<file path="src/rtl/axi_lite_write_slave.sv">
// AXI4-Lite write-channel slave. AW and W are queued independently, paired in arrival order,
// window-decoded and handed one at a time to the register backend; B carries the outcome.

module axi_lite_write_slave_fifo #(
  parameter int WIDTH = 32,
  parameter int DEPTH = 2
) (
  input  logic             axi_clk,
  input  logic             rst_n,
  input  logic             push,
  input  logic [WIDTH-1:0] push_data,
  input  logic             pop,
  output logic [WIDTH-1:0] head,
  output logic             full,
  output logic             empty
);
  localparam int PTR_W = (DEPTH > 1) ? $clog2(DEPTH) : 1;
  localparam int CNT_W = $clog2(DEPTH) + 1;
  localparam logic [CNT_W-1:0] DEPTH_C = CNT_W'(DEPTH);

  logic [WIDTH-1:0] mem [DEPTH];
  logic [PTR_W-1:0] rd_ptr;
  logic [PTR_W-1:0] wr_ptr;
  logic [CNT_W-1:0] count;

  // Pointers wrap naturally because DEPTH is a power of two.
  always_ff @(posedge axi_clk or negedge rst_n) begin
    if (!rst_n) begin
      rd_ptr <= '0;
      wr_ptr <= '0;
      count  <= '0;
    end else begin
      if (push) begin
        wr_ptr <= wr_ptr + 1'b1;
      end
      if (pop) begin
        rd_ptr <= rd_ptr + 1'b1;
      end
      if (push && !pop) begin
        count <= count + 1'b1;
      end else if (pop && !push) begin
        count <= count - 1'b1;
      end
    end
  end

  always_ff @(posedge axi_clk) begin
    if (push) begin
      mem[wr_ptr] <= push_data;
    end
  end

  assign head  = mem[rd_ptr];
  assign full  = (count == DEPTH_C);
  assign empty = (count == '0);
endmodule

module axi_lite_write_slave #(
  parameter int                    ADDR_WIDTH = 32,
  parameter int                    DATA_WIDTH = 32,
  parameter int                    FIFO_DEPTH = 2,
  parameter logic [ADDR_WIDTH-1:0] BASE_ADDR  = '0,
  parameter longint unsigned       ADDR_RANGE = 4096
) (
  input  logic                    axi_clk,
  input  logic                    rst_n,
  input  logic [ADDR_WIDTH-1:0]   AWADDR,
  input  logic                    AWVALID,
  output logic                    AWREADY,
  input  logic [DATA_WIDTH-1:0]   WDATA,
  input  logic [DATA_WIDTH/8-1:0] WSTRB,
  input  logic                    WVALID,
  output logic                    WREADY,
  output logic [1:0]              BRESP,
  output logic                    BVALID,
  input  logic                    BREADY,
  output logic                    wr_en,
  output logic [ADDR_WIDTH-1:0]   wr_addr,
  output logic [DATA_WIDTH-1:0]   wr_data,
  output logic [DATA_WIDTH/8-1:0] wr_strb,
  input  logic                    wr_ready,
  input  logic                    wr_err
);
  localparam int STRB_W = DATA_WIDTH / 8;
  localparam int W_W    = DATA_WIDTH + STRB_W;
  localparam logic [ADDR_WIDTH-1:0] RANGE_M1 = ADDR_WIDTH'(ADDR_RANGE - 1);
  localparam logic [ADDR_WIDTH-1:0] ALIGN_M  = ~ADDR_WIDTH'(STRB_W - 1);

  localparam logic [1:0] RESP_OKAY   = 2'b00;
  localparam logic [1:0] RESP_SLVERR = 2'b10;
  localparam logic [1:0] RESP_DECERR = 2'b11;

  logic                  rdy_en;
  logic                  aw_full;
  logic                  aw_empty;
  logic                  w_full;
  logic                  w_empty;
  logic [ADDR_WIDTH-1:0] aw_head;
  logic [W_W-1:0]        w_head;
  logic [ADDR_WIDTH-1:0] win_off;
  logic                  in_win;
  logic                  b_free;
  logic                  issue;
  logic                  complete;
  logic                  aw_push;
  logic                  w_push;

  axi_lite_write_slave_fifo #(
    .WIDTH(ADDR_WIDTH),
    .DEPTH(FIFO_DEPTH)
  ) u_aw_fifo (
    .axi_clk  (axi_clk),
    .rst_n    (rst_n),
    .push     (aw_push),
    .push_data(AWADDR),
    .pop      (complete),
    .head     (aw_head),
    .full     (aw_full),
    .empty    (aw_empty)
  );

  axi_lite_write_slave_fifo #(
    .WIDTH(W_W),
    .DEPTH(FIFO_DEPTH)
  ) u_w_fifo (
    .axi_clk  (axi_clk),
    .rst_n    (rst_n),
    .push     (w_push),
    .push_data({WDATA, WSTRB}),
    .pop      (complete),
    .head     (w_head),
    .full     (w_full),
    .empty    (w_empty)
  );

  always_ff @(posedge axi_clk or negedge rst_n) begin
    if (!rst_n) begin
      rdy_en <= 1'b0;
    end else begin
      rdy_en <= 1'b1;
    end
  end

  // A full queue still accepts when its head leaves in the same cycle.
  assign AWREADY = rdy_en && (!aw_full || complete);
  assign WREADY  = rdy_en && (!w_full  || complete);
  assign aw_push = AWVALID && AWREADY;
  assign w_push  = WVALID  && WREADY;

  // BASE_ADDR is range-aligned, so addresses below it wrap to a large offset and miss.
  assign win_off = aw_head - BASE_ADDR;
  assign in_win  = ((win_off & ~RANGE_M1) == '0);

  assign b_free   = !BVALID || BREADY;
  assign issue    = !aw_empty && !w_empty && b_free;
  assign complete = issue && (!in_win || wr_ready);

  assign wr_en   = issue && in_win;
  assign wr_addr = win_off & ALIGN_M;
  assign wr_data = w_head[W_W-1:STRB_W];
  assign wr_strb = w_head[STRB_W-1:0];

  always_ff @(posedge axi_clk or negedge rst_n) begin
    if (!rst_n) begin
      BVALID <= 1'b0;
      BRESP  <= RESP_OKAY;
    end else if (complete) begin
      BVALID <= 1'b1;
      if (!in_win) begin
        BRESP <= RESP_DECERR;
      end else if (wr_err) begin
        BRESP <= RESP_SLVERR;
      end else begin
        BRESP <= RESP_OKAY;
      end
    end else if (BREADY) begin
      BVALID <= 1'b0;
    end
  end
endmodule

</file>
<file path="config.mk">
export PLATFORM = ihp-sg13g2
export DESIGN_NAME = axi_lite_write_slave
export DESIGN_NICKNAME = d
export VERILOG_FILES = /design/src/rtl/axi_lite_write_slave.sv
export SDC_FILE = /design/constraint.sdc
export NUM_CORES = 1
export LEC_CHECK = 0
export ABC_AREA = 1
export BUFFER_PORTS_ARGS = -buffer_cell sg13g2_buf_2
export CAP_MARGIN = 25
export CORE_ASPECT_RATIO = 0.9
export CORE_MARGIN = 35
export CORE_UTILIZATION = 60
export CTS_CLUSTER_DIAMETER = 150
export CTS_CLUSTER_SIZE = 7
export DETAILED_ROUTE_END_ITERATION = 16
export GPL_TIMING_DRIVEN = 0
export PLACE_DENSITY = 0.87
export SYNTH_ARGS = -nofsm -noshare
export SYNTH_HDL_FRONTEND = slang
export SYNTH_SLANG_ARGS = --single-unit
export TNS_END_PERCENT = 20
</file>
<file path="constraint.sdc">
create_clock -name axi_clk -period 3.35 [get_ports axi_clk]
set_clock_uncertainty 0.2 [all_clocks]
set_input_delay 0.335 -clock axi_clk [delete_from_list [all_inputs] [get_ports axi_clk]]
set_output_delay 0.335 -clock axi_clk [all_outputs]
set_load 0.01 [all_outputs]
</file>
==> reports/qor.yml, run 1 <==
reg2reg_slack_ns: 0.49
finalCritPeriodShare: 0.854
grt_usage: 0.0965
layout_min_cycle_time_ns: 2.86
die-area_sq_mm: 0.0490
outcome: "finished with violations"
drive_gt1_frac: 0.346
hold_depth: 3
relSlewSlack: 0.853
dr.pass1.iters: 5
synth_area_sq_mm: 0.0138
reg2reg_from: "u_aw_fifo.rd_ptr$_DFFE_PN0P_"
mostFrequentLayoutCell: "nand2_2"
via_per_inst: 5.36
cp-start-kind: "flop"
nets: 1330
post-cts-setup-buffer-count: 0
crit_type: "reg2reg"
clock-sinks: 144
worst_pin_slew_ns: 0.369
rows: 37
r2r_end: "u_w_fifo.mem[0][11]$_DFFE_PP_"
cp-end-kind: "flop"
setup_tns_ns: 0
ir_drop_mv: 6.95
first_iter_violations: 474
synthCells: 816
core_area_sq_mm: 0.0223
grt_pass1_wl_um: 52700
clock_latency_ns: 0.37
fp.dieW_um: 230
path_max_fanout: 8
hold_class: "in2reg"
critPathArrivalTime_ns: 2.85
post_cts_resized: 0
clockBufferDepth: 3
nWellTaps: 0
drt.antenna.violating_nets: 0
yosysSeqAreaShare: 0.513
num_io_pins: 149
cellPowerDensity_mw_per_mm2: 458
antenna_found_initial: 0
die_h_um: 214
crit_start: "u_aw_fifo.rd_ptr$_DFFE_PN0P_"
initial_core_util: 0.617
tritoncts: "built"
synth.distinct_cells: 25
finalWeightedCongestion: 0.550
cts.htree.levels: 5
wl_per_cell_um: 28.5
synthToLayoutAreaGrowth_pct: 38.4
grt_overflow_total: 0
final_hold_viol_count: 0
ys_ff_latch: 144
p_leak_nw: 406
rsz0062_at_grt: "no"
syn_area_per_cell_sq_um: 16.9
wirelength_um: 36200
root_buffer: "buf_8"
hpwl_um: 24100
yosys_warnings: 1
drc_errors: 0
fmax_mhz: 349
port-buffer-count: 144
worstRegToRegCells: 20
grt_max_degree: 17
setup_violations: 0
required_ns: 3.34
whs_ns: 0.0479
hold_buffers: 68
cts_buffers: 49
cap_violations: 0
drv_fanout: 1
mostFrequentLayoutCells: "nand2_2, nand2_1, dfrbpq_1, buf_2, tiehi"
failed_checks: "max-fanout violations"
vias: 6796
diodes: 0
cts.reportedPaths.clkPinSlew_ns: 0.03
critical_path.endpoint: "u_w_fifo.mem[0][11]$_DFFE_PP_"
grt_pass1_vias: 6891
drv_slew: 0
-- metal layers --
| metal | part of all wire | routed length (um) | GRT usage |
|---|---|---|---|
| Metal2 | 0.53 | 19300 | 0.252 |
| Metal3 | 0.39 | 14200 | 0.136 |
| Metal4 | 0.076 | 2740 | 0.0110 |
| Metal5 | 0.00050 | 18 | 0 |
-- cell families (layout without fill, tap and decap cells) --
logic type / Yosys count / in the layout / share of synthesized area
multiplexers: 10 / 10 / 0.0132
flip-flops: 144 / 144 / 0.513
buffers and inverters: 142 / 462 / 0.121
AND/OR/NAND/NOR: 390 / 390 / 0.264
XOR/XNOR: 6 / 6 / 0.00633
AO/OA/AOI/OAI: 122 / 122 / 0.0813
other: 2 / 135 / 0.00106
-- how the worst min path moves through the flow --
| stage | startpoint | to | slack [ns] |
|---|---|---|---|
| floorplan | u_w_fifo.wr_ptr$_DFFE_PN0P_ | u_w_fifo.wr_ptr$_DFFE_PN0P_ | 0.07 |
| global placement | u_aw_fifo.mem[1][19]$_DFFE_PP_ | u_aw_fifo.mem[1][19]$_DFFE_PP_ | 0.08 |
| detailed placement | u_aw_fifo.mem[1][18]$_DFFE_PP_ | u_aw_fifo.mem[1][18]$_DFFE_PP_ | 0.08 |
| CTS | WVALID | u_w_fifo.wr_ptr$_DFFE_PN0P_ | 0.04 |
| global route | WVALID | u_w_fifo.wr_ptr$_DFFE_PN0P_ | 0.05 |
| finish | WVALID | u_w_fifo.wr_ptr$_DFFE_PN0P_ | 0.05 |
-- report_power, final --
| part | internal, mW | switching (mW) | total, mW |
|---|---|---|---|
| combinational | 1.29 | 1.59 | 2.87 |
| sequential | 3.45 | 0.297 | 3.75 |
| clock | 1.43 | 0.664 | 2.09 |
-- registers in the layout (all words and copies together), names as in the netlist --
name	cells
u_aw_fifo.wr_ptr	1
u_w_fifo.rd_ptr	1
u_aw_fifo.mem	60
BRESP	2
u_w_fifo.wr_ptr	1
BVALID	1
u_w_fifo.mem	72
u_w_fifo.count	2
u_aw_fifo.count	2
rdy_en	1
u_aw_fifo.rd_ptr	1
-- area by class of cell --
cell class	count	area (sq um)
clock buffer	49	1500
clock inverter	16	87.1
tie	135	980
inverter	95	532
timing repair buffer	255	2730
sequential	144	7050
multi-input combinational	528	5010
fill	716	3250
buffer	47	1140
-- critical path, stage by stage (launching register included) --
cell	delay (ns)
dfrbpq_1	0.20
buf_16	0.10
inv_8	0.03
buf_16	0.06
buf_1	0.22
nand2_1	0.11
nand2_2	0.06
nor2_2	0.04
nand2_1	0.05
nor2_2	0.04
nand3_1	0.12
nand2_1	0.11
nand3_1	0.06
nand3_1	0.16
nor2_1	0.14
buf_8	0.11
buf_1	0.30
buf_8	0.17
buf_1	0.18
nand2_1	0.10
o21ai_1	0.13
-- stage by stage --
step	std cells	instance area, sq um	util	worst slack [ns]	power [mW]
finish	1269	19000	0.854	0.488	8.72
global route	1269	19000	0.854	0.297	9.12
CTS	1269	19000	0.854	0.572	8.63
detailed placement	1136	16300	0.733	0.624	6.47
global placement	1093	16000	0.719	1.29	6.29
floorplan	949	14700	-	1.59	5.41
-- synth_stat cells --
cell type | instances | area, sq um
nand4_1 | 2 | 21.8
a21oi_1 | 2 | 18.1
dfrbpq_1 | 144 | 7050
buf_1 | 11 | 79.8
nand2b_1 | 10 | 90.7
tiehi | 1 | 7.26
nor2_1 | 13 | 94.3
buf_4 | 1 | 14.5
xnor2_1 | 5 | 72.6
xor2_1 | 1 | 14.5
inv_2 | 1 | 7.26
inv_8 | 1 | 18.1
buf_8 | 25 | 590
nor2_2 | 7 | 76.2
mux2_1 | 10 | 181
a21oi_2 | 1 | 14.5
inv_1 | 93 | 506
a221oi_1 | 1 | 14.5
nand2_2 | 200 | 2180
buf_16 | 10 | 454
nand2_1 | 147 | 1070
nor2b_1 | 3 | 27.2
nand3_1 | 8 | 72.6
tielo | 1 | 7.26
o21ai_1 | 118 | 1070
Note: power is estimated with default switching activity, not from simulation.
==> inputs of run 2 (changes only) <==
Settings changed: PLACE_DENSITY 0.87 to 0.88, REMOVE_ABC_BUFFERS set to 1, SYNTH_HIERARCHICAL set to 1.
==> reports/qor.yml, run 2 <==
rows: 35
drv_slew: 0
clkPwrFrac: 0.259
antenna_found_initial: 0
stdcell_count: 1093
reg2reg_from: "u_aw_fifo/rd_ptr$_DFFE_PN0P_"
required_ns: 3.37
clockBufferDepth: 3
nWellTaps: 0
finalCritPeriodShare: 0.916
relSlewSlack: 0.873
initial_core_util: 0.620
cellPowerDensity_mw_per_mm2: 473
placed_area_sq_mm: 0.0142
swShare: 0.263
mostFrequentLayoutCell: "nand2_1"
setup_violations: 0
power_frac_comb: 0.277
drc_errors: 0
internal_power_mw: 5.89
core_area_sq_mm: 0.0200
dp_cells: 961
mostFrequentLayoutCells: "nand2_1, buf_2, dfrbpq_1"
synthCells: 664
crit_type: "reg2reg"
grt_pass1_vias: 5906
tritoncts: "built"
finalWeightedCongestion: 0.538
clock-sinks: 144
cts.reportedPaths.clkPinSlew_ns: 0.03
clock_latency_ns: 0.36
drive_gt1_frac: 0.186
top_regs: "u_w_fifo/mem (72), u_aw_fifo/mem (60)"
crit_start: "u_aw_fifo/rd_ptr$_DFFE_PN0P_"
post-cts-setup-buffer-count: 0
root_buffer: "buf_8"
grt_max_degree: 17
setup_tns_ns: 0
rsz0062_at_grt: "no"
num_io_pins: 149
vias: 5964
failed_checks: "max-fanout violations"
grt_overflow_total: 0
wl_per_cell_um: 28.2
cap_violations: 0
outcome: "finished with violations"
via_per_inst: 5.46
hold_class: "in2reg"
grt_usage: 0.0881
dpl_worst_slack_ns: 0.250
wirelength_um: 30800
largest_reg_flops: 72
worst_pin_slew_ns: 0.319
cts_buffers: 49
fin_ws_ns: 0.283
layout_min_cycle_time_ns: 3.07
drt.antenna.violating_nets: 0
p_seq_frac: 0.464
p_switching_mw: 2.10
die-area_sq_mm: 0.0457
path_max_fanout: 8
die_h_um: 206
p_leak_nw: 357
drv_fanout: 1
ir_drop_mv: 3.68
fmax_mhz: 326
cts.htree.levels: 5
diodes: 0
top_register: "u_w_fifo/mem"
grt_pass1_wl_um: 45100
synthToLayoutAreaGrowth_pct: 36.3
whs_ns: 0.0416
finalInstanceArea_sq_mm: 0.0169
nets: 1154
first_iter_violations: 468
fp.dieW_um: 222
dr.pass1.iters: 5
final_hold_viol_count: 0
cp-end-kind: "flop"
hpwl_um: 20000
worstHoldStart: "wr_ready"
port-buffer-count: 144
cp-start-kind: "flop"
syn_area_per_cell_sq_um: 18.7
yosys_warnings: 5
synth_area_sq_mm: 0.0124
critPathArrivalTime_ns: 3.09
## run 2: final cells by class
type	instances	area, sq um
Clock inverter	16	87.1
Clock buffer	49	1500
Multi-Input combinational cell	399	3990
Inverter	77	419
Tie cell	135	980
Timing Repair Buffer	273	2860
Sequential cell	144	7050
Fill cell	657	3110
## run 2: per-layer routing
layer,wire length (um),global-route usage
Metal4,1350,0.00209
Metal5,0,0
Metal3,10600,0.111
Metal2,18900,0.255
## run 2: power by group through the flow
stage | clock network, mW | logic [mW] | registers (mW)
2_1_floorplan | 0 | 1.22 | 3.68
3_3_place_gp | 0 | 1.94 | 3.76
3_5_place_dp | 0 | 2.11 | 3.69
4_1_cts | 2.05 | 2.19 | 3.68
5_1_grt | 2.16 | 2.45 | 3.76
6_report | 2.07 | 2.22 | 3.71
## run 2: critical path: stages, from the launching register on
cell	delay (ns)
dfrbpq_1	0.18
buf_1	0.14
buf_1	0.26
buf_2	0.24
mux2_1	0.23
nor2_2	0.07
nand2_1	0.06
nor2_1	0.07
nand3_1	0.15
nand2_2	0.08
nand3_1	0.09
nand2_1	0.07
nor2b_1	0.12
nand2b_1	0.15
buf_1	0.18
buf_1	0.21
buf_1	0.22
nand2_1	0.12
o21ai_1	0.08
## run 2: metrics by stage
| stage | utilization | power [mW] |
|---|---|---|
| after floorplan | - | 4.91 |
| after global placement | 0.687 | 5.70 |
| after detailed placement | 0.710 | 5.80 |
| after CTS | 0.844 | 7.93 |
| after global routing | 0.844 | 8.36 |
| final | 0.844 | 7.99 |
## run 2: repair_timing
action / 4_1_cts / 5_1_grt
endpoints found under the hold margin: 131 / 0
gates resized for setup: 0 / 3
endpoints found under the setup margin: 0 / 8
hold buffers: 67 / 0
## run 2: worst paths after layout
kind,cells past startpoint,endpoint,slack [ns]
setup / recovery,18,u_w_fifo/mem[0][7]$_DFFE_PP_,0.28
hold / removal,4,BRESP[1]$_DFFE_PN0P_,0.04
setup reg to reg,18,u_w_fifo/mem[0][7]$_DFFE_PP_,0.28
hold reg to reg,1,u_w_fifo/wr_ptr$_DFFE_PN0P_,0.09
max in group asynchronous,2,u_aw_fifo/wr_ptr$_DFFE_PN0P_,2.72
min in group asynchronous,2,u_w_fifo/rd_ptr$_DFFE_PN0P_,0.09
==> inputs of run 3 (changes only) <==
==> constraint.sdc (replaced) <==
create_clock -name axi_clk -period 3.35 [get_ports axi_clk]
set_clock_uncertainty 0.2 [all_clocks]
set_input_delay 0.8375 -clock axi_clk [delete_from_list [all_inputs] [get_ports axi_clk]]
set_output_delay 0.8375 -clock axi_clk [all_outputs]
set_load 0.01 [all_outputs]
==> reports/qor.yml, run 3 (synthesis gave the netlist of run 2 again) <==
outcome: "finished with violations"
failed_checks: "max-fanout violations"
cp-start-kind: "flop"
clockBufferDepth: 3
cpLargestDelayFamily: "buffers and inverters"
nets: 1087
cap_violations: 0
drv_fanout: 1
vias: 5318
required_ns: 2.31
top_register: "u_w_fifo/mem"
crit_type: "reg2out"
r2r_end: "u_w_fifo/mem[0][27]$_DFFE_PP_"
drv_slew: 0
largest_reg_flops: 72
die-area_sq_mm: 0.0457
cts.reportedPaths.clkPinSlew_ns: 0.02
grt_overflow_total: 0
final_hold_viol_count: 0
p_seq_frac: 0.470
layout_min_cycle_time_ns: 3.14
swShare: 0.253
cellPowerDensity_mw_per_mm2: 496
crit_start: "u_aw_fifo/rd_ptr$_DFFE_PN0P_"
drt.antenna.violating_nets: 0
cts.htree.levels: 5
relSlewSlack: 0.874
grt_pass1_wl_um: 39100
initial_core_util: 0.620
core_area_sq_mm: 0.0200
slowest_delay_ns: 0.26
p_leak_nw: 391
finalCritPeriodShare: 0.938
hold_depth: 1
wl_per_cell_um: 25.6
ir_drop_mv: 3.75
hold_class: "reg2reg"
reg2reg_from: "u_aw_fifo/rd_ptr$_DFFE_PN0P_"
tritoncts: "built"
root_buffer: "buf_8"
port-buffer-count: 144
cp-end-kind: "primary output"
worstHoldStart: "u_w_fifo/wr_ptr$_DFFE_PN0P_"
drive_gt1_frac: 0.198
setup_violations: 0
first_iter_violations: 295
clkPwrFrac: 0.261
utilization: 0.790
slowest_stage: "buf_1"
nWellTaps: 0
clock_latency_ns: 0.36
grt_pass1_vias: 5468
rows: 35
min_to: "u_w_fifo/wr_ptr$_DFFE_PN0P_"
worstRegToRegCells: 18
fmax_mhz: 318
internal_power_mw: 5.85
grt_usage: 0.0754
wirelength_um: 26200
mostFrequentLayoutCell: "nand2_1"
power_frac_comb: 0.269
drc_errors: 0
hpwl_um: 20000
reg2reg_slack_ns: 0.39
critPathArrivalTime_ns: 2.10
mostFrequentLayoutCells: "nand2_1, buf_2, dfrbpq_1"
n_fill_cell: 791
diodes: 0
finalInstanceArea_sq_mm: 0.0158
num_io_pins: 149
synthToLayoutAreaGrowth_pct: 27.5
crit_path_cell_trace: "buf_1, buf_1, buf_2, mux2_1, nor2_2, nand2_1, nor2_1, nand3_1, nand2_2, nand3_1, nand2_1, inv_1, buf_2"
hold_buffers: 0
p_switching_mw: 1.98
rsz0062_at_grt: "no"
fp.dieW_um: 222
finalWeightedCongestion: 0.538
cts_buffers: 49
placed_area_sq_mm: 0.0142
die_h_um: 206
crit_buf_inv: 5
path_max_fanout: 8
clock-sinks: 144
top_regs: "u_w_fifo/mem (72), u_aw_fifo/mem (60)"
antenna_found_initial: 0
dr.pass1.iters: 4
via_per_inst: 5.18
grt_max_degree: 17
worst_pin_slew_ns: 0.315
==> run 3: cell types whose count changed in the layout (fill, tap and decap cells not counted) <==
cell           change
buf_4              +1
dlygate4sd3_1     -67
buf_2              -1
==> run 3: repair_timing <==
action                     in CTS  in global routing
resized for setup               1                  3
hold endpoints to repair        0                  0
pin swaps                       0                  0
setup endpoints to repair       1                  2
setup buffers                   0                  0
gates cloned                    0                  0
==> run 3: power groups by stage <==
stage / Sequential [mW] / Combinational, mW / Clock [mW]
2_1_floorplan: 3.68 / 1.22 / 0
3_3_place_gp: 3.76 / 1.94 / 0
5_1_grt: 3.74 / 2.34 / 2.14
4_1_cts: 3.68 / 2.15 / 2.05
6_report: 3.68 / 2.11 / 2.05
3_5_place_dp: 3.69 / 2.11 / 0
==> run 3: through the flow <==
step	std cells	setup slack (ns)	power, mW	hold slack [ns]	TNS [ns]
floorplan	755	0.315	4.91	0.0637	0
global placement	899	-0.703	5.70	0.0737	-73.89
detailed placement	961	0.250	5.80	0.0795	0
CTS	1026	0.0731	7.88	0.0864	0
global route	1026	0.00252	8.22	0.101	0
finish	1026	0.208	7.83	0.0863	0
==> run 3: area by class of cell <==
class | instances | area [sq um] | share of cell area
clock buffers | 49 | 1500 | 0.0952
inverters | 77 | 419 | 0.0265
clock inverters | 16 | 87.1 | 0.00551
multi-input cells | 399 | 3990 | 0.252
tie cells | 135 | 980 | 0.0620
flip-flops and latches | 144 | 7050 | 0.446
repair buffers | 206 | 1770 | 0.112
==> run 3: per-layer routing <==
metal   part of all wire  GRT usage  wire length (um)
Metal5                 0          0                 0
Metal4             0.024   0.000190               619
Metal3              0.37      0.106              9790
Metal2              0.60      0.206             15800
==> run 3: worst reg2reg max path: stages, from the launching register on <==
cell,delay [ns]
dfrbpq_1,0.17
buf_1,0.15
buf_1,0.26
buf_2,0.23
mux2_1,0.22
nor2_2,0.07
nand2_1,0.07
nor2_1,0.07
nand3_1,0.15
nand2_2,0.08
nand3_1,0.09
nand2_1,0.06
nor2b_1,0.12
nand2b_1,0.15
buf_1,0.18
buf_1,0.20
buf_1,0.21
nand2_1,0.08
o21ai_1,0.05
==> run 3: worst max path at each step <==
stage	to	depth (start not counted)
after floorplan	u_w_fifo/mem[0][0]$_DFFE_PP_	11
after global placement	u_w_fifo/mem[0][23]$_DFFE_PP_	11
after detailed placement	u_w_fifo/mem[0][7]$_DFFE_PP_	18
after CTS	WREADY	13
after global routing	WREADY	13
final	WREADY	13
